## src/rtl/router_pkg.sv

```systemverilog
// Shared router types: flit format, destination-ID field position and the credit record.
// Route compute, the allocators and the input buffers all import this package.
package router_pkg;

  localparam int unsigned FLIT_DATA_WIDTH = 16;
  localparam int unsigned DEST_ID_WIDTH   = 4;
  localparam int unsigned DEST_ID_LSB     = FLIT_DATA_WIDTH - DEST_ID_WIDTH;
  localparam int unsigned VC_INDEX_WIDTH  = 2;

  typedef logic [FLIT_DATA_WIDTH-1:0] flit_t;

  typedef struct packed {
    logic                      valid;
    logic [VC_INDEX_WIDTH-1:0] vc;
  } credit_t;

  function automatic logic [DEST_ID_WIDTH-1:0] flit_dest(input flit_t flit);
    return flit[FLIT_DATA_WIDTH-1 -: DEST_ID_WIDTH];
  endfunction

endpackage

```

## src/rtl/vc_fifo.sv

```systemverilog
// Single virtual-channel circular FIFO with wrap-bit pointers and a masked head output.
// The caller gates push/pop; this block never checks full/empty on its own inputs.
module vc_fifo #(
  parameter int unsigned DEPTH = 4,
  parameter int unsigned WIDTH = 16
) (
  input  logic             clk,
  input  logic             reset,
  input  logic             push,
  input  logic             pop,
  input  logic [WIDTH-1:0] din,
  output logic [WIDTH-1:0] head,
  output logic             full,
  output logic             empty
);

  localparam int unsigned AW = $clog2(DEPTH);

  logic [AW:0]      wptr_q, rptr_q;
  logic [WIDTH-1:0] mem [DEPTH];

  always_ff @(posedge clk or negedge reset) begin
    if (!reset) begin
      wptr_q <= '0;
      rptr_q <= '0;
    end else begin
      if (push) wptr_q <= wptr_q + 1'b1;
      if (pop)  rptr_q <= rptr_q + 1'b1;
    end
  end

  // Storage is deliberately left unreset; head is masked while empty instead.
  always_ff @(posedge clk) begin
    if (push) mem[wptr_q[AW-1:0]] <= din;
  end

  always_comb begin
    empty = (wptr_q == rptr_q);
    full  = (wptr_q[AW-1:0] == rptr_q[AW-1:0]) && (wptr_q[AW] != rptr_q[AW]);
    head  = empty ? '0 : mem[rptr_q[AW-1:0]];
  end

endmodule

```

## src/rtl/input_vc_buffer.sv

```systemverilog
// Per-input-port VC buffer: demuxes link flits into per-VC FIFOs, exposes heads and
// occupancy, and on a switch-stage pop registers the flit out and returns a credit.
module input_vc_buffer
  import router_pkg::*;
#(
  parameter int unsigned NUM_VC     = 4,
  parameter int unsigned BUF_DEPTH  = 4,
  parameter int unsigned FLIT_WIDTH = FLIT_DATA_WIDTH,
  parameter int unsigned VC_BITS    = $clog2(NUM_VC)
) (
  input  logic                         clk,
  input  logic                         reset,
  input  logic                         in_valid,
  input  logic [VC_BITS-1:0]           in_vc,
  input  logic [FLIT_WIDTH-1:0]        in_flit,
  input  logic                         rd_valid,
  input  logic [VC_BITS-1:0]           rd_vc,
  output logic [NUM_VC*FLIT_WIDTH-1:0] head_flit,
  output logic [NUM_VC-1:0]            vc_not_empty,
  output logic                         out_valid,
  output logic [FLIT_WIDTH-1:0]        out_flit,
  output logic                         credit_valid,
  output logic [VC_BITS-1:0]           credit_vc,
  output logic                         err_overflow,
  output logic                         err_underflow
);

  logic [NUM_VC-1:0]     push, pop, full, empty;
  logic [FLIT_WIDTH-1:0] head_arr [NUM_VC];

  logic                  pop_ok, pop_same, write_ok;
  logic                  out_valid_q, out_valid_d;
  logic [FLIT_WIDTH-1:0] out_flit_q, out_flit_d;
  credit_t               credit_q, credit_d;
  logic                  err_ovf_q, err_ovf_d, err_unf_q, err_unf_d;

  // A full VC still accepts a write when the same VC is popped this cycle.
  always_comb begin
    pop_ok   = rd_valid && !empty[rd_vc];
    pop_same = rd_valid && (rd_vc == in_vc);
    write_ok = in_valid && (!full[in_vc] || pop_same);
  end

  for (genvar v = 0; v < NUM_VC; v++) begin : g_vc
    assign push[v] = write_ok && (in_vc == VC_BITS'(v));
    assign pop[v]  = pop_ok && (rd_vc == VC_BITS'(v));

    vc_fifo #(
      .DEPTH (BUF_DEPTH),
      .WIDTH (FLIT_WIDTH)
    ) u_fifo (
      .clk   (clk),
      .reset (reset),
      .push  (push[v]),
      .pop   (pop[v]),
      .din   (in_flit),
      .head  (head_arr[v]),
      .full  (full[v]),
      .empty (empty[v])
    );

    assign head_flit[v*FLIT_WIDTH +: FLIT_WIDTH] = head_arr[v];
  end

  always_comb begin
    out_valid_d    = pop_ok;
    out_flit_d     = out_flit_q;
    credit_d       = '0;
    credit_d.valid = pop_ok;
    credit_d.vc    = credit_q.vc;
    err_ovf_d      = err_ovf_q;
    err_unf_d      = err_unf_q;
    if (pop_ok) begin
      out_flit_d  = head_arr[rd_vc];
      credit_d.vc = VC_INDEX_WIDTH'(rd_vc);
    end
    if (in_valid && !write_ok) err_ovf_d = 1'b1;
    if (rd_valid && !pop_ok)   err_unf_d = 1'b1;
  end

  always_ff @(posedge clk or negedge reset) begin
    if (!reset) begin
      out_valid_q <= 1'b0;
      out_flit_q  <= '0;
      credit_q    <= '0;
      err_ovf_q   <= 1'b0;
      err_unf_q   <= 1'b0;
    end else begin
      out_valid_q <= out_valid_d;
      out_flit_q  <= out_flit_d;
      credit_q    <= credit_d;
      err_ovf_q   <= err_ovf_d;
      err_unf_q   <= err_unf_d;
    end
  end

  assign vc_not_empty  = ~empty;
  assign out_valid     = out_valid_q;
  assign out_flit      = out_flit_q;
  assign credit_valid  = credit_q.valid;
  assign credit_vc     = VC_BITS'(credit_q.vc);
  assign err_overflow  = err_ovf_q;
  assign err_underflow = err_unf_q;

endmodule

```

## config.mk

```make
export PLATFORM = asap7
export DESIGN_NAME = input_vc_buffer
export DESIGN_NICKNAME = d
export VERILOG_FILES = /design/src/rtl/router_pkg.sv /design/src/rtl/vc_fifo.sv /design/src/rtl/input_vc_buffer.sv
export SDC_FILE = /design/constraint.sdc
export NUM_CORES = 1
export LEC_CHECK = 0
export BUFFER_PORTS_ARGS = -buffer_cell BUFx2_ASAP7_75t_R
export CAP_MARGIN = 10
export CORE_MARGIN = 2.5
export CORE_UTILIZATION = 25
export CORNER = TC
export DETAILED_ROUTE_END_ITERATION = 8
export PLACE_DENSITY = 0.45
export SYNTH_ARGS = -nofsm -noshare
export SYNTH_HDL_FRONTEND = slang
export SYNTH_SLANG_ARGS = --single-unit
```

## constraint.sdc

```tcl
# times in ps, capacitances in fF
create_clock -name clk -period 359 [get_ports clk]
set_input_delay 35.9 -clock clk [delete_from_list [all_inputs] [get_ports clk]]
set_output_delay 35.9 -clock clk [all_outputs]
set_load 3 [all_outputs]
```

## asap7_excerpts/config.mk

```make
# Some lines of asap7/config.mk
# The design's config.mk overrides what is set with ?=.
export DONT_USE_CELLS          = *x1p*_ASAP7* *xp*_ASAP7*
export DONT_USE_CELLS          += SDF* ICG*
export IO_PLACER_H             ?= M4
export IO_PLACER_V             ?= M5
export PLACE_DENSITY ?= 0.60
export MIN_ROUTING_LAYER       ?= M2
export MIN_CLK_ROUTING_LAYER   ?= M4
export MAX_ROUTING_LAYER       ?= M7
```

## asap7_excerpts/tech.lef

```lef
# Some lines of asap7/lef/asap7_tech_1x_201209.lef
LAYER M2
  TYPE ROUTING ;
  DIRECTION HORIZONTAL ;
  WIDTH 0.018 ;
  PITCH 0.045 0.036 ;
END M2
LAYER M3
  TYPE ROUTING ;
  DIRECTION VERTICAL ;
  PITCH 0.036 ;
  WIDTH 0.018 ;
END M3
LAYER M4
  TYPE ROUTING ;
  DIRECTION HORIZONTAL ;
  PITCH 0.048 ;
  WIDTH 0.024 ;
END M4
LAYER M5
  TYPE ROUTING ;
  DIRECTION VERTICAL ;
  PITCH 0.048 ;
  WIDTH 0.024 ;
END M5
LAYER M6
  TYPE ROUTING ;
  DIRECTION HORIZONTAL ;
  PITCH 0.064 ;
  WIDTH 0.032 ;
END M6
LAYER M7
  TYPE ROUTING ;
  DIRECTION VERTICAL ;
  PITCH 0.064 ;
  WIDTH 0.032 ;
  TYPE ROUTING ;
  DIRECTION VERTICAL ;
END M7
# Some lines of asap7/lef/asap7sc7p5t_28_R_1x_220121a.lef
SITE asap7sc7p5t
  CLASS CORE ;
  SIZE 0.054 BY 0.270 ;
END asap7sc7p5t
```

## asap7_excerpts/setRC.tcl

```tcl
# Some lines of asap7/setRC.tcl
# kohm/um and fF/um, for estimates until the routed wires are extracted.
set_layer_rc -layer M2 -resistance 4.62311E-02 -capacitance 1.84542E-01
set_layer_rc -layer M3 -resistance 3.63251E-02 -capacitance 1.53955E-01
set_layer_rc -layer M4 -resistance 2.03083E-02 -capacitance 1.89434E-01
set_layer_rc -layer M5 -resistance 1.93005E-02 -capacitance 1.71593E-01
set_layer_rc -layer M6 -resistance 1.18619E-02 -capacitance 1.76146E-01
set_layer_rc -layer M7 -resistance 1.25311E-02 -capacitance 1.47030E-01
set_wire_rc -signal -resistance 3.23151E-02 -capacitance 1.73323E-01
set_wire_rc -clock -resistance 5.13971E-02 -capacitance 1.44549E-01
```

## asap7_excerpts/cells.lib

```liberty
/* An excerpt, not the whole library; the values are those that the flow read. Cells: for some kinds
   of gate, the type with the most instances after synthesis of the first run. It also covers part
   of the worst setup path after synthesis of the first run. Some of that path's arcs have their
   delay table, in full. Where several tables fit an arc's edges, the slowest sets its delay; tables
   that set no delay on this path are left out. The other tables are samples, cut to their first
   index points. All files have the units and conditions of the first. Everything else is left out.
   */
/* asap7/lib/NLDM/asap7sc7p5t_AO_RVT_TT_nldm_211120.lib.gz */
library (asap7sc7p5t_AO_RVT_TT_nldm_211120) {
  delay_model : table_lookup;
  capacitive_load_unit (1,ff);
  leakage_power_unit : "1pW";
  time_unit : "1ps";
  voltage_unit : "1V";
  nom_temperature : 25;
  nom_voltage : 0.7;
  operating_conditions (PVT_0P7V_25C) {
    process : 1;
    temperature : 25;
    voltage : 0.7;
  }
  lu_table_template (delay_template_7x7_x1) {
    variable_1 : input_net_transition;
    variable_2 : total_output_net_capacitance;
  }
  cell (AO21x2_ASAP7_75t_R) {
    area : 0.10206;
    pin (Y) {
      direction : output;
      function : "(A1 * A2) + (B)";
      max_capacitance : 92.16;
      timing () {
        related_pin : "B";
        timing_sense : positive_unate;
        timing_type : combinational;
        when : "(!A1 * A2)";
        cell_rise (delay_template_7x7_x1) {
          index_1 ("5, 10, 20, 40, 80, 160, 320");
          index_2 ("1.44, 2.88, 5.76, 11.52, 23.04, 46.08, 92.16");
          values ( \
            "15.6328, 18.9114, 24.8906, 36.4369, 59.3044, 104.916, 196.065", \
            "17.4474, 20.7418, 26.7015, 38.2107, 61.1493, 106.752, 197.889", \
            "20.6927, 23.9607, 29.9539, 41.5236, 64.4069, 110.035, 201.192", \
            "25.7721, 29.0122, 35.1681, 46.7278, 69.6303, 115.288, 206.426", \
            "32.6044, 36.0854, 42.1554, 53.7693, 76.815, 122.396, 213.526", \
            "41.605, 45.3627, 51.5856, 63.1861, 86.0922, 131.777, 223.035", \
            "52.6921, 56.9721, 63.6187, 75.3216, 98.082, 143.785, 235.046" \
          );
        }
      }
    }
    pin (A1) {
      direction : input;
      capacitance : 0.556339;
    }
    pin (A2) {
      direction : input;
      capacitance : 0.5718;
    }
    pin (B) {
      direction : input;
      capacitance : 0.572446;
    }
  }
}
/* asap7/lib/NLDM/asap7sc7p5t_INVBUF_RVT_TT_nldm_220122.lib.gz */
library (asap7sc7p5t_INVBUF_RVT_TT_nldm_211120) {
  lu_table_template (delay_template_7x7_x1) {
    variable_1 : input_net_transition;
    variable_2 : total_output_net_capacitance;
  }
  cell (BUFx6f_ASAP7_75t_R) {
    area : 0.1458;
    pin (Y) {
      direction : output;
      function : "A";
      max_capacitance : 184.32;
      timing () {
        related_pin : "A";
        timing_sense : positive_unate;
        timing_type : combinational;
        cell_fall (delay_template_7x7_x1) {
          index_1 ("5, 10, 20, 40, 80, 160, 320");
          index_2 ("2.88, 5.76, 11.52, 23.04, 46.08, 92.16, 184.32");
          values ( \
            "15.8558, 18.1043, 21.8641, 28.5753, 41.4033, 66.7055, 117.228", \
            "17.6858, 19.9362, 23.7036, 30.4251, 43.2495, 68.5685, 119.083", \
            "21.2604, 23.4789, 27.2467, 33.9522, 46.7578, 72.028, 122.543", \
            "27.2737, 29.6023, 33.501, 40.2615, 53.0502, 78.4474, 128.971", \
            "35.5785, 38.1133, 42.1747, 49.1103, 61.9839, 87.2891, 137.748", \
            "46.8189, 49.6562, 54.0969, 61.3466, 74.2953, 99.6163, 150.213", \
            "62.2754, 65.5446, 70.569, 78.3292, 91.6669, 116.761, 167" \
          );
        }
      }
    }
    pin (A) {
      direction : input;
      capacitance : 1.20287;
    }
  }
  cell (INVx1_ASAP7_75t_R) {
    area : 0.04374;
    leakage_power () {
      value : 51.1588;
    }
    pin (Y) {
      direction : output;
      function : "!A";
      max_capacitance : 46.08;
    }
    pin (A) {
      direction : input;
      capacitance : 0.619928;
    }
  }
}
/* asap7/lib/NLDM/asap7sc7p5t_SEQ_RVT_TT_nldm_220123.lib */
library (asap7sc7p5t_SEQ_RVT_TT_nldm_220123) {
  power_lut_template (passive_power_template_7x1) {
    variable_1 : input_transition_time;
  }
  cell (DFFHQNx1_ASAP7_75t_R) {
    area : 0.2916;
    leakage_power () {
      value : 229.737;
    }
    pin (QN) {
      direction : output;
      function : "IQN";
      max_capacitance : 46.08;
    }
    pin (CLK) {
      direction : input;
      capacitance : 0.474736;
      internal_power () {
        when : "(!D * !QN)";
        fall_power (passive_power_template_7x1) {
          index_1 ("5, 10");
          values ( \
            "0.573837, 0.570405" \
          );
        }
      }
    }
    pin (D) {
      direction : input;
      capacitance : 0.558822;
    }
    ff (IQN,IQNN) {
      clocked_on : "CLK";
      next_state : "!D";
    }
  }
}
/* asap7/lib/NLDM/asap7sc7p5t_SIMPLE_RVT_TT_nldm_211120.lib.gz */
library (asap7sc7p5t_SIMPLE_RVT_TT_nldm_211120) {
  lu_table_template (delay_template_7x7_x1) {
    variable_1 : input_net_transition;
    variable_2 : total_output_net_capacitance;
  }
  cell (AND3x1_ASAP7_75t_R) {
    area : 0.08748;
    pin (Y) {
      direction : output;
      function : "(A * B * C)";
      max_capacitance : 46.08;
      timing () {
        related_pin : "C";
        timing_sense : positive_unate;
        timing_type : combinational;
        cell_rise (delay_template_7x7_x1) {
          index_1 ("5, 10, 20, 40, 80, 160, 320");
          index_2 ("0.72, 1.44, 2.88, 5.76, 11.52, 23.04, 46.08");
          values ( \
            "23.3016, 27.0503, 33.5195, 45.324, 68.1895, 113.614, 204.341", \
            "24.2844, 28.0267, 34.4878, 46.3021, 69.1707, 114.61, 205.326", \
            "26.0358, 29.7683, 36.2138, 48.0218, 70.8849, 116.319, 207.043", \
            "28.9377, 32.7618, 39.3041, 51.1692, 74.0579, 119.489, 210.214", \
            "33.3822, 37.2865, 43.9505, 56.0574, 79.0223, 124.483, 215.224", \
            "39.6781, 43.7865, 50.6245, 62.7533, 85.8418, 131.498, 222.377", \
            "48.1156, 52.6303, 59.9047, 72.4038, 95.6326, 141.312, 232.267" \
          );
        }
      }
    }
    pin (A) {
      direction : input;
      capacitance : 0.589755;
    }
    pin (B) {
      direction : input;
      capacitance : 0.553015;
    }
    pin (C) {
      direction : input;
      capacitance : 0.55229;
    }
  }
  cell (NAND2x1_ASAP7_75t_R) {
    area : 0.08748;
    leakage_power () {
      value : 91.2355;
    }
    pin (Y) {
      direction : output;
      function : "(!A) + (!B)";
      max_capacitance : 46.08;
    }
    pin (A) {
      direction : input;
      capacitance : 0.990183;
    }
    pin (B) {
      direction : input;
      capacitance : 0.990331;
    }
  }
}
```

## Cells and area after synthesis of the first run, for the excerpt's cell types

Cells by type:

| library cell | number | area of all instances (um^2) |
|---|---|---|
| DFFHQNx1 | 256 | 74.650 |
| INVx1 | 226 | 9.885 |
| NAND2x1 | 204 | 17.846 |
| AND3x1 | 101 | 8.835 |
| AO21x2 | 9 | 0.919 |
| BUFx6f | 5 | 0.729 |
| types not in the excerpt (30) | 935 | 104.539 |
| total | 1736 | 217.402 |

## Slew, load and delay along the worst setup path after synthesis of the first run

No wires, ideal clock.

- Path kind: reg-to-reg
- Clock arrival at the launching flip-flop: 0.0 ps

Arc by arc:

| library cell | arc | edge in and out | input transition (ps) | output load (fF) | arc delay (ps) | arrival at the output (ps) |
|---|---|---|---|---|---|---|
| DFFASRHQNx1 | CLK to QN | rise to rise | 0.0 | 4.51 | 71.2 | 71.2 |
| XNOR2x2 | A to Y | rise to fall | 52.8 | 0.54 | 43.0 | 114.3 |
| AND4x1 | B to Y | fall to fall | 9.6 | 0.55 | 15.8 | 130.1 |
| OR4x2 | C to Y | fall to fall | 7.7 | 5.11 | 55.8 | 185.9 |
| BUFx6f | A to Y | fall to fall | 30.4 | 6.51 | 27.2 | 213.1 |
| AOI21x1 | A2 to Y | fall to rise | 12.7 | 6.97 | 36.7 | 249.7 |
| BUFx3 | A to Y | rise to rise | 66.4 | 5.91 | 37.3 | 287.0 |
| AND3x1 | C to Y | rise to rise | 22.9 | 0.57 | 25.6 | 312.7 |
| AO21x2 | B to Y | rise to rise | 11.9 | 0.56 | 16.1 | 328.7 |

- Arrival time: 328.7 ps
- Data required time: 341.8 ps
- Path slack: 13.0 ps

==> run_results.csv, run 1 <==
group,metric,value,unit
yosys,synth-simple-area-share,21.1,%
drt,wl_per_cell,3.36,µm
drt,drt-pass1-iter-count,4,
layout,syn_to_final_growth,28.5,%
pwr,power,8.21,mW
floorplanning,die_h,34.5,µm
global_routing,grt_pass1_vias,14500,
critical_path,start_kind,"flop",
floorplanning,core-area,858,µm²
floorplanning,start_util,25.3,%
critical_path,setup.worst_path.class,"flop to flop",
outcome,violations,"setup timing",
floorplanning,num_rows,108,
timing,finalHoldViolCount,0,
pwr,sequentialPowerShare,27.1,%
yosys,syn_avg_cell_area,0.125,µm²
critical_path,cp.required,436,ps
timing,fmax,2540,MHz
yosys,synth_comb_area_leader,"compound AO/OA/AOI/OAI gates",
layout,diodes,0,
timing,setup_viol,330,
critical_path,reg2reg_depth,12,
cts,clockBufferDepth,3,
yosys,synth_fa_ha_area_share,0,%
drt,drc,0,
cts,cts_buffers,19,
run,max-cap-violations,0,
pwr,p_comb_share,63.0,%
timing,maxSlewHeadroom,18.2,%
layout,drive_gt1_share,45.7,%
timing,skew,11.0,ps
cts,ctsHtreeMaxLevel,1,
critical_path,reg2reg_from,"g_vc[3].u_fifo.rptr_q[1]",
placed_design,dpl.cell_count,2110,
placed_design,dpl.hpwl,4.81,mm
timing,drv_slew,0,
yosys,async_flop_share,15.0,%
pwr,ir_drop,6670,µV
global_routing,grt_pass1_wl,10.3,mm
yosys,synth_warnings,1,
critical_path,worstPathMaxFanout,8,
pwr,p_leak,264,nW
global_routing,grt_use_total,7.21,%
floorplanning,die_area,1190,µm²
drt,ant_nets,0,
critical_path,crit_path_start,"g_vc[3].u_fifo.rptr_q[1]",
yosys,synth_compound_area_share,24.0,%
critical_path,endpoint_kind,"flop",
layout,finalNetCount,2077,
outcome,status,"finished with violations",
global_routing,grt_max_degree,53,
timing,period_share,110,%
pwr,cell_internal_pwr,5.19,mW
cts,clk_pin_slew,18,ps
yosys,synthDistinctLibCells,36,
pwr,switching_power,3.03,mW
critical_path,crit_arrival,471,ps
drt,drt_iter0_drc,355,
cts,cts_sinks,301,
drt,routed_wirelength,7.86,mm
timing,rsz0062_at_grt,"yes",
yosys,synth-seq-area-share,42.2,%
pwr,clkPwrFrac,9.9,%
timing,worst_pin_slew,262,ps
layout,nFillCells,4012,
layout,final-instance-count-excl-fill,2337,
floorplanning,io-pin-count,114,
drt,vias,17800,
cts,clock_latency,93,ps
drt,avgViaCountPerCell,7.62,
yosys,syn_inst,1736,
placed_design,gp_congestion,0.586,
pwr,netSwitchingFraction,36.8,%
pwr,power.density,29400,nW/µm²
worst_hold_path,hp-class,"primary input to asynchronous set/reset pin",
cts,clockRootBuffer,"BUFx8",
yosys,synth_seq_cells,301,
timing,period_needed,394,ps
floorplanning,die_w,34.5,µm
yosys,synth_ff_type,"DFFHQNx1",
cts,cts_tree,"done",
timing,setup_ws,-34.8,ps
global_routing,grt-ovfl-total,0,
yosys,syn-cell-area,217,µm²
placed_design,io_buffers,113,
yosys,synth_xor_area_share,3.21,%
## cells in the final DEF, fill, tap and decap left out, drive strengths merged, types with 14 or more instances in the layout
master	Yosys	layout
OR3	68	68
XNOR2	29	29
BUF	138	409
DFFHQN	256	256
XOR2	14	14
AND2	66	70
NOR2	40	40
INV	226	234
AND3	101	101
OA21	199	199
NAND2	205	206
TIEHI	1	45
OA211	84	84
AO21	186	186
DFFASRHQN	45	45
## stage by stage
stage | hold slack (ps) | setup WS [ps] | setup TNS (ps) | instance area (µm²) | utilization (%)
2_1_floorplan | 14.7 | 13.0 | 0 | 219 | -
3_3_place_gp | 64.3 | -11.1 | -51.0 | 234 | 27.3
3_5_place_dp | 64.4 | -11.3 | -48.6 | 234 | 27.3
4_1_cts | 0.180 | -33.8 | -7334 | 266 | 31.0
5_1_grt | 3.43 | -43.3 | -8411 | 279 | 32.6
6_report | 3.45 | -34.8 | -5964 | 279 | 32.6
## flip-flops by register name (all words and copies together), names as in the netlist
name	count
err_overflow	1
credit_vc	2
g_vc.u_fifo.wptr_q	12
g_vc.u_fifo.rptr_q	12
g_vc.u_fifo.mem	256
err_underflow	1
out_flit	16
credit_valid	1
## power groups by stage
stage / combinational [mW] / sequential, mW / clock, mW
after floorplan: 2.79 / 2.20 / 0
after global placement: 3.74 / 2.23 / 0
after detailed placement: 3.73 / 2.23 / 0
after CTS: 4.95 / 2.19 / 0.820
after global routing: 5.36 / 2.25 / 0.847
final: 5.17 / 2.23 / 0.814
## cell families (layout without fill, tap and decap cells)
group                     Yosys count  in the layout
AOI/OAI and AO/OA                 512            513
buffers and inverters             364            644
xor gates and xnor gates           43             43
other                               1             45
DFF                               301            301
and+or+nand+nor                   515            520
## layer usage
metal / up-vias / GRT usage (%) / routed length [µm]
M7: - / 0.476 / 19
M6: 2 / 0.400 / 14
M5: 2 / 1.38 / 234
M4: 136 / 1.24 / 661
M3: 1077 / 14.6 / 3770
M2: 10300 / 17.1 / 3160
M1: 6322 / - / -
## what timing repair did
item,4_1_cts,5_1_grt
endpoints found under the setup margin,76,344
resized for setup,337,181
endpoints found under the hold margin,94,0
setup buffers,86,36
gates cloned,31,30
pin swaps,53,42
hold buffers,15,0
## worst max-delay path: stages, from the launching register on
cell	delay (ps)
DFFASRHQNx1	65
BUFx3	27
BUFx6f	18
BUFx6f	16
XNOR2x1	18
AND5x1	25
OR4x2	59
BUFx6f	27
AO21x2	38
BUFx6f	27
BUFx12f	22
NAND2x2	11
OA21x2	22
## Yosys cell counts, types with 8 or more instances
cell,number,area [µm²]
AND2x2,65,5.69
AND3x1,101,8.84
AO21x1,177,15.5
AO21x2,9,0.919
AO222x2,8,1.40
AO32x1,9,1.05
BUFx2,116,8.46
BUFx3,17,1.49
DFFASRHQNx1,45,17.1
DFFHQNx1,256,74.6
INVx1,226,9.89
NAND2x1,204,17.8
NOR2x1,40,3.50
OA211x2,84,9.80
OA21x2,199,20.3
OAI21x1,12,1.40
OR2x2,9,0.787
OR3x1,68,5.95
XNOR2x2,23,3.69
XOR2x2,14,2.25
## path summary, 6_finish.rpt
check | endpoint | slack, ps
max | g_vc[0].u_fifo.mem[1][7] | -35
min | g_vc[0].u_fifo.wptr_q[2] | 3
max reg2reg | g_vc[0].u_fifo.mem[1][7] | -35
min reg2reg | err_overflow | 60
max in group asynchronous | out_flit[8] | 298
min in group clk | g_vc[3].u_fifo.wptr_q[0] | 7
## cell type report
type                            count  area (µm²)  share of cell area (%)
Inverter                          226        10.0                    3.59
Clock inverter                      9        1.08                   0.386
Tap cell                          271        7.90                    2.83
Sequential cell                   301        91.7                    32.8
Clock buffer                       25        6.95                    2.49
Timing Repair Buffer              384        47.3                    16.9
Tie cell                           45        1.97                   0.704
Multi-Input combinational cell   1076         113                    40.3
Note: power is estimated with default switching activity, not from simulation.
==> run 2, diff against run 1 <==
clock period = 420 ps   (was 359 ps; I/O delays follow)
==> run 2 against run 1 <==
Compared with the run above:
- the flow still finishes with violations (setup timing)
- sequential power shrank 16%
- die area unchanged
- combinational power down 39%
- global-route usage fell by 0.91 points
- sequential cell count is the same
- clock power fell by 16%
- count of clock-buffer cells in the layout up 5
- design area fell by 14%
- first-iteration DRC count fell by 22%
- utilization decreased by 4.5 points
- largest cell class unchanged
- wire length down 17%
- final cell count is 8.7% lower
==> run_results.csv, run 2 (synthesis results as in run 1) <==
group,metric,value,unit
drt,routed_wirelength,6.55,mm
timing,setup_viol,8,
floorplanning,die_area,1190,µm²
placed_design,pre_cts_slack,16.1,ps
cts,clockBufferDepth,3,
cts,cts_tree,"done",
drt,avgViaCountPerCell,7.51,
timing,skew,10.3,ps
timing,fmax,2270,MHz
critical_path,worstPathMaxFanout,67,
timing,maxSlewHeadroom,42.3,%
cts,clockRootBuffer,"BUFx8",
global_routing,grt_pass1_vias,13600,
timing,drv_slew,0,
critical_path,crit_arrival,399,ps
pwr,power.density,23600,nW/µm²
timing,finalSetupTns,-93.6,ps
layout,seq_area,91.7,µm²
placed_design,dpl.hpwl,4.47,mm
worst_hold_path,hp-class,"primary input to flop",
layout,layout_common_cells,"256 x DFFHQNx1, 222 x INVx1, 200 x NAND2x1",
layout,largest_register_ffs,256,
drt,drt-pass1-iter-count,4,
floorplanning,io-pin-count,114,
cts,clock_latency,95,ps
layout,syn_to_final_growth,10.9,%
layout,final-instance-count-excl-fill,2134,
critical_path,cp.required,378,ps
pwr,p_leak,196,nW
global_routing,grt_use_total,6.30,%
cts,clk_pin_slew,17,ps
drt,vias,16000,
timing,period_share,105,%
placed_design,gp_congestion,0.558,
run,max-cap-violations,0,
drt,wl_per_cell,3.07,µm
critical_path,crit_buf_inv,2,
drt,ant_nets,0,
global_routing,grt_pass1_wl,9.13,mm
pwr,ir_drop,4990,µV
timing,finalHoldViolCount,0,
critical_path,start_kind,"flop",
drt,drt_iter0_drc,278,
placed_design,io_buffers,113,
outcome,status,"finished with violations",
layout,final_common_cell,"DFFHQNx1",
floorplanning,die_w,34.5,µm
layout,multi_input_comb_area,105,µm²
floorplanning,num_rows,108,
outcome,violations,"setup timing",
timing,worst_pin_slew,184,ps
timing,rsz0062_at_grt,"yes",
critical_path,endpoint_kind,"output pin",
drt,drc,0,
layout,diodes,0,
critical_path,setup.worst_path.class,"flop to output pin",
critical_path,cpMaxStageDelayCell,"DFFASRHQNx1",
floorplanning,die_h,34.5,µm
layout,drive_gt1_share,34.8,%
critical_path,path_cells,"BUFx12, OA211x2, AO21x2, AND2x2, BUFx2",
global_routing,grt-ovfl-total,0,
layout,final_util,28.1,%
cts,ctsHtreeMaxLevel,1,
critical_path,max_stage_delay,75,ps
cts,cts_sinks,301,
global_routing,grt_max_degree,68,
layout,nFillCells,3924,
timing,setup_ws,-20.7,ps
placed_design,dpl.cell_count,2078,
critical_path,crit_family,"compound AO/OA/AOI/OAI gates",
cts,cts_buffers,20,
floorplanning,start_util,25.3,%
timing,period_needed,441,ps
floorplanning,core-area,858,µm²
layout,finalNetCount,1873,
==> run 2: final timing paths <==
kind	from	endpoint	slack (ps)	cells past startpoint
max reg2reg	g_vc[3].u_fifo.rptr_q[1]	g_vc[1].u_fifo.mem[2][4]	8	7
min	in_valid	g_vc[0].u_fifo.wptr_q[0]	6	3
max in group asynchronous	reset	out_flit[14]	302	5
max	g_vc[0].u_fifo.rptr_q[0]	head_flit[2]	-21	5
min in group asynchronous	reset	out_flit[9]	17	4
min reg2reg	err_underflow	err_underflow	57	1
==> run 2: what timing repair did <==
action / in CTS / in global routing
resized for setup: 35 / 26
hold buffers: 10 / 0
setup endpoints to repair: 65 / 66
setup buffers: 4 / 2
gates cloned: 1 / 3
pin swaps: 1 / 1
hold endpoints to repair: 51 / 0
==> run 2: power by group <==
group / leakage (nW) / internal [mW] / switching [mW]
Clock: 11.6 / 0.353 / 0.334
Combinational: 118 / 1.51 / 1.62
Sequential: 66.5 / 1.62 / 0.259
Total: 196 / 3.48 / 2.21
==> run 2: cell type report <==
cell class                 instances  share of cell area [%]
timing repair buffer             185                    6.63
clock inverter                     6                   0.453
clock buffer                      30                    2.91
sequential                       301                    38.0
tap                              271                    3.28
multi-input combinational       1070                    43.7
tie                               45                   0.816
inverter                         226                    4.16
==> run 2: metrics by stage <==
stage / power, mW / cell area [µm²] / hold WS, ps
after floorplan: 4.26 / 219 / 20.8
after global placement: 4.98 / 230 / 56.3
after detailed placement: 4.99 / 230 / 57.5
after CTS: 5.70 / 240 / 0.0410
after global routing: 5.91 / 241 / 0.803
final: 5.69 / 241 / 6.24
==> run 2: worst reg2reg max path, stage delays in order (launching register included) <==
cell and delay (ps):
DFFASRHQNx1 64, BUFx3 28, XNOR2x1 23, AND5x1 43, OR4x2 44, AOI211x1 66, NAND2x1 89, AO21x1 37
==> run 2: metal layers <==
| layer | GRT usage, % | wire length, µm | vias up | share of wire (%) |
|---|---|---|---|---|
| M5 | 1.62 | 233 | 0 | 3.6 |
| M7 | 0 | 0 | - | 0 |
| M4 | 1.47 | 473 | 120 | 7.2 |
| M2 | 15.1 | 2770 | 9219 | 42 |
| M6 | 0 | 0 | 0 | 0 |
| M3 | 12.4 | 3080 | 789 | 47 |
| M1 | - | - | 5906 | - |
==> run 3, diff against run 2 <==
SKIP_LAST_GASP = 1   (was default)
clock period = 435 ps   (was 420 ps; I/O delays follow)
==> run 3 against run 2 <==
Compared with the run above:
- power shrank 3.5%
- design area is 0.67% lower
- final cell count shrank 0.66%
- register-to-register slack gained 24 ps
- via count down 1.2%
- sequential cell count unchanged
- the run now ends clean
- sequential power fell by 4%
- wire length rose by 0.38%
- count of clock-buffer cells in the layout down 1
==> run_results.csv, run 3 (synthesis results as in run 1) <==
group,metric,value,unit
outcome,status,"completed",
timing,drv_slew,0,
layout,stdcell_area,240,µm²
pwr,switching_power,2.12,mW
pwr,p_leak,195,nW
critical_path,endpoint_kind,"output pin",
global_routing,grt_max_degree,68,
timing,finalSetupTns,0,ps
pwr,cell_internal_pwr,3.38,mW
pwr,p_comb_share,54.4,%
layout,drive_gt1_share,33.9,%
worst_hold_path,hp-class,"primary input to asynchronous set/reset pin",
global_routing,grt_pass1_wl,9.16,mm
placed_design,dpl.hpwl,4.55,mm
floorplanning,num_rows,108,
layout,diodes,0,
timing,rsz0062_at_grt,"yes",
pwr,netSwitchingFraction,38.6,%
drt,drt-pass1-iter-count,4,
run,max-cap-violations,0,
cts,clock_latency,91,ps
floorplanning,die_h,34.5,µm
critical_path,path_cells,"BUFx3, INVx3, OA211x2, AO21x1, AND2x2, BUFx2",
drt,avgViaCountPerCell,7.47,
critical_path,crit_arrival,377,ps
cts,cts_sinks,301,
cts,clockRootBuffer,"BUFx8",
global_routing,grt_pass1_vias,13600,
drt,routed_wirelength,6.58,mm
layout,finalNetCount,1861,
critical_path,start_kind,"flop",
timing,period_needed,421,ps
layout,final_common_cell,"DFFHQNx1",
pwr,ir_drop,5240,µV
pwr,clkPwrFrac,12.7,%
timing,worst_pin_slew,244,ps
cts,cts_tree,"done",
pwr,power,5.50,mW
layout,layout_common_cells,"256 x DFFHQNx1, 222 x INVx1, 204 x NAND2x1",
critical_path,cp.required,392,ps
critical_path,crit_family,"buffers and inverters",
timing,period_share,96.7,%
drt,wl_per_cell,3.10,µm
drt,drt_iter0_drc,384,
cts,cts_buffers,19,
critical_path,worstPathMaxFanout,18,
timing,finalHoldViolCount,0,
critical_path,crit_buf_inv,3,
timing,maxSlewHeadroom,23.9,%
global_routing,grt-ovfl-total,0,
timing,skew,9.35,ps
cts,ctsHtreeMaxLevel,1,
timing,fmax,2380,MHz
pwr,power.density,22900,nW/µm²
critical_path,max_stage_delay,67,ps
floorplanning,start_util,25.3,%
floorplanning,die_w,34.5,µm
global_routing,grt_use_total,6.36,%
floorplanning,io-pin-count,114,
drt,ant_nets,0,
drt,vias,15800,
critical_path,setup.worst_path.class,"flop to output pin",
cts,clk_pin_slew,17,ps
placed_design,gp_congestion,0.565,
layout,syn_to_final_growth,10.2,%
cts,clockBufferDepth,3,
layout,largest_register_ffs,256,
layout,nFillCells,3937,
timing,setup_viol,0,
placed_design,placed_area,230,µm²
floorplanning,die_area,1190,µm²
placed_design,io_buffers,113,
floorplanning,core-area,858,µm²
pwr,sequentialPowerShare,32.9,%
layout,final_util,27.9,%
critical_path,cpMaxStageDelayCell,"DFFASRHQNx1",
drt,drc,0,
run 3: cell count changes in the layout (fill, tap and decap cells not counted), sizes merged:
cell,delta
BUF,-12
CKINVDC,-2
run 3: cell type report:
| type | count | area [µm²] | area share (%) |
|---|---|---|---|
| clock buffers | 29 | 7.84 | 3.27 |
| multi-input cells | 1070 | 105 | 43.9 |
| repair buffers | 174 | 14.6 | 6.09 |
| tie cells | 45 | 1.97 | 0.822 |
| well taps | 271 | 7.90 | 3.30 |
| flip-flops and latches | 301 | 91.7 | 38.3 |
| clock inverters | 4 | 0.394 | 0.164 |
| inverters | 226 | 9.99 | 4.17 |
run 3: power groups by stage:
stage,combinational [mW],clock (mW),sequential [mW]
2_1_floorplan,2.30,0,1.82
4_1_cts,3.01,0.702,1.81
3_5_place_dp,2.99,0,1.84
6_report,2.99,0.696,1.81
5_1_grt,3.14,0.724,1.83
3_3_place_gp,2.99,0,1.84
run 3: per-layer routing:
metal / share of wire, % / global-route usage, % / routed length [µm] / vias to the layer above
M4: 7.7 / 1.64 / 509 / 105
M6: 0 / 0 / 0 / 0
M3: 46 / 12.5 / 3040 / 759
M7: 0 / 0 / 0 / -
M2: 42 / 15.2 / 2790 / 9098
M5: 3.6 / 1.55 / 235 / 0
M1: - / - / - / 5879
run 3: path summary, 6_finish.rpt:
path                                           from                         to  slack, ps  depth (start not counted)
setup / recovery           g_vc[2].u_fifo.rptr_q[0]              head_flit[38]         14                          6
hold / removal                                reset               credit_valid          6                          2
setup reg to reg           g_vc[2].u_fifo.wptr_q[0]  g_vc[0].u_fifo.mem[2][12]         33                          8
hold reg to reg                        err_overflow               err_overflow         59                          1
max in group asynchronous                     reset   g_vc[3].u_fifo.wptr_q[2]        368                          2
min in group clk                           in_valid   g_vc[0].u_fifo.wptr_q[0]         10                          3
run 3: timing repair:
action	4_1_cts	5_1_grt
pin swaps	0	1
setup buffers	1	3
endpoints found under the hold margin	31	0
hold buffers	3	0
cloned	1	0
resized for setup	19	5
setup endpoints to repair	66	32
run 3: stage by stage:
step | hold WS, ps | cells | setup slack (ps)
after floorplan | 22.3 | 1780 | 89.0
after global placement | 64.0 | 2079 | 48.2
after detailed placement | 63.8 | 2079 | 44.0
after CTS | 2.09 | 2117 | 0.101
after global routing | 4.15 | 2120 | -0.133
final | 6.12 | 2120 | 14.3
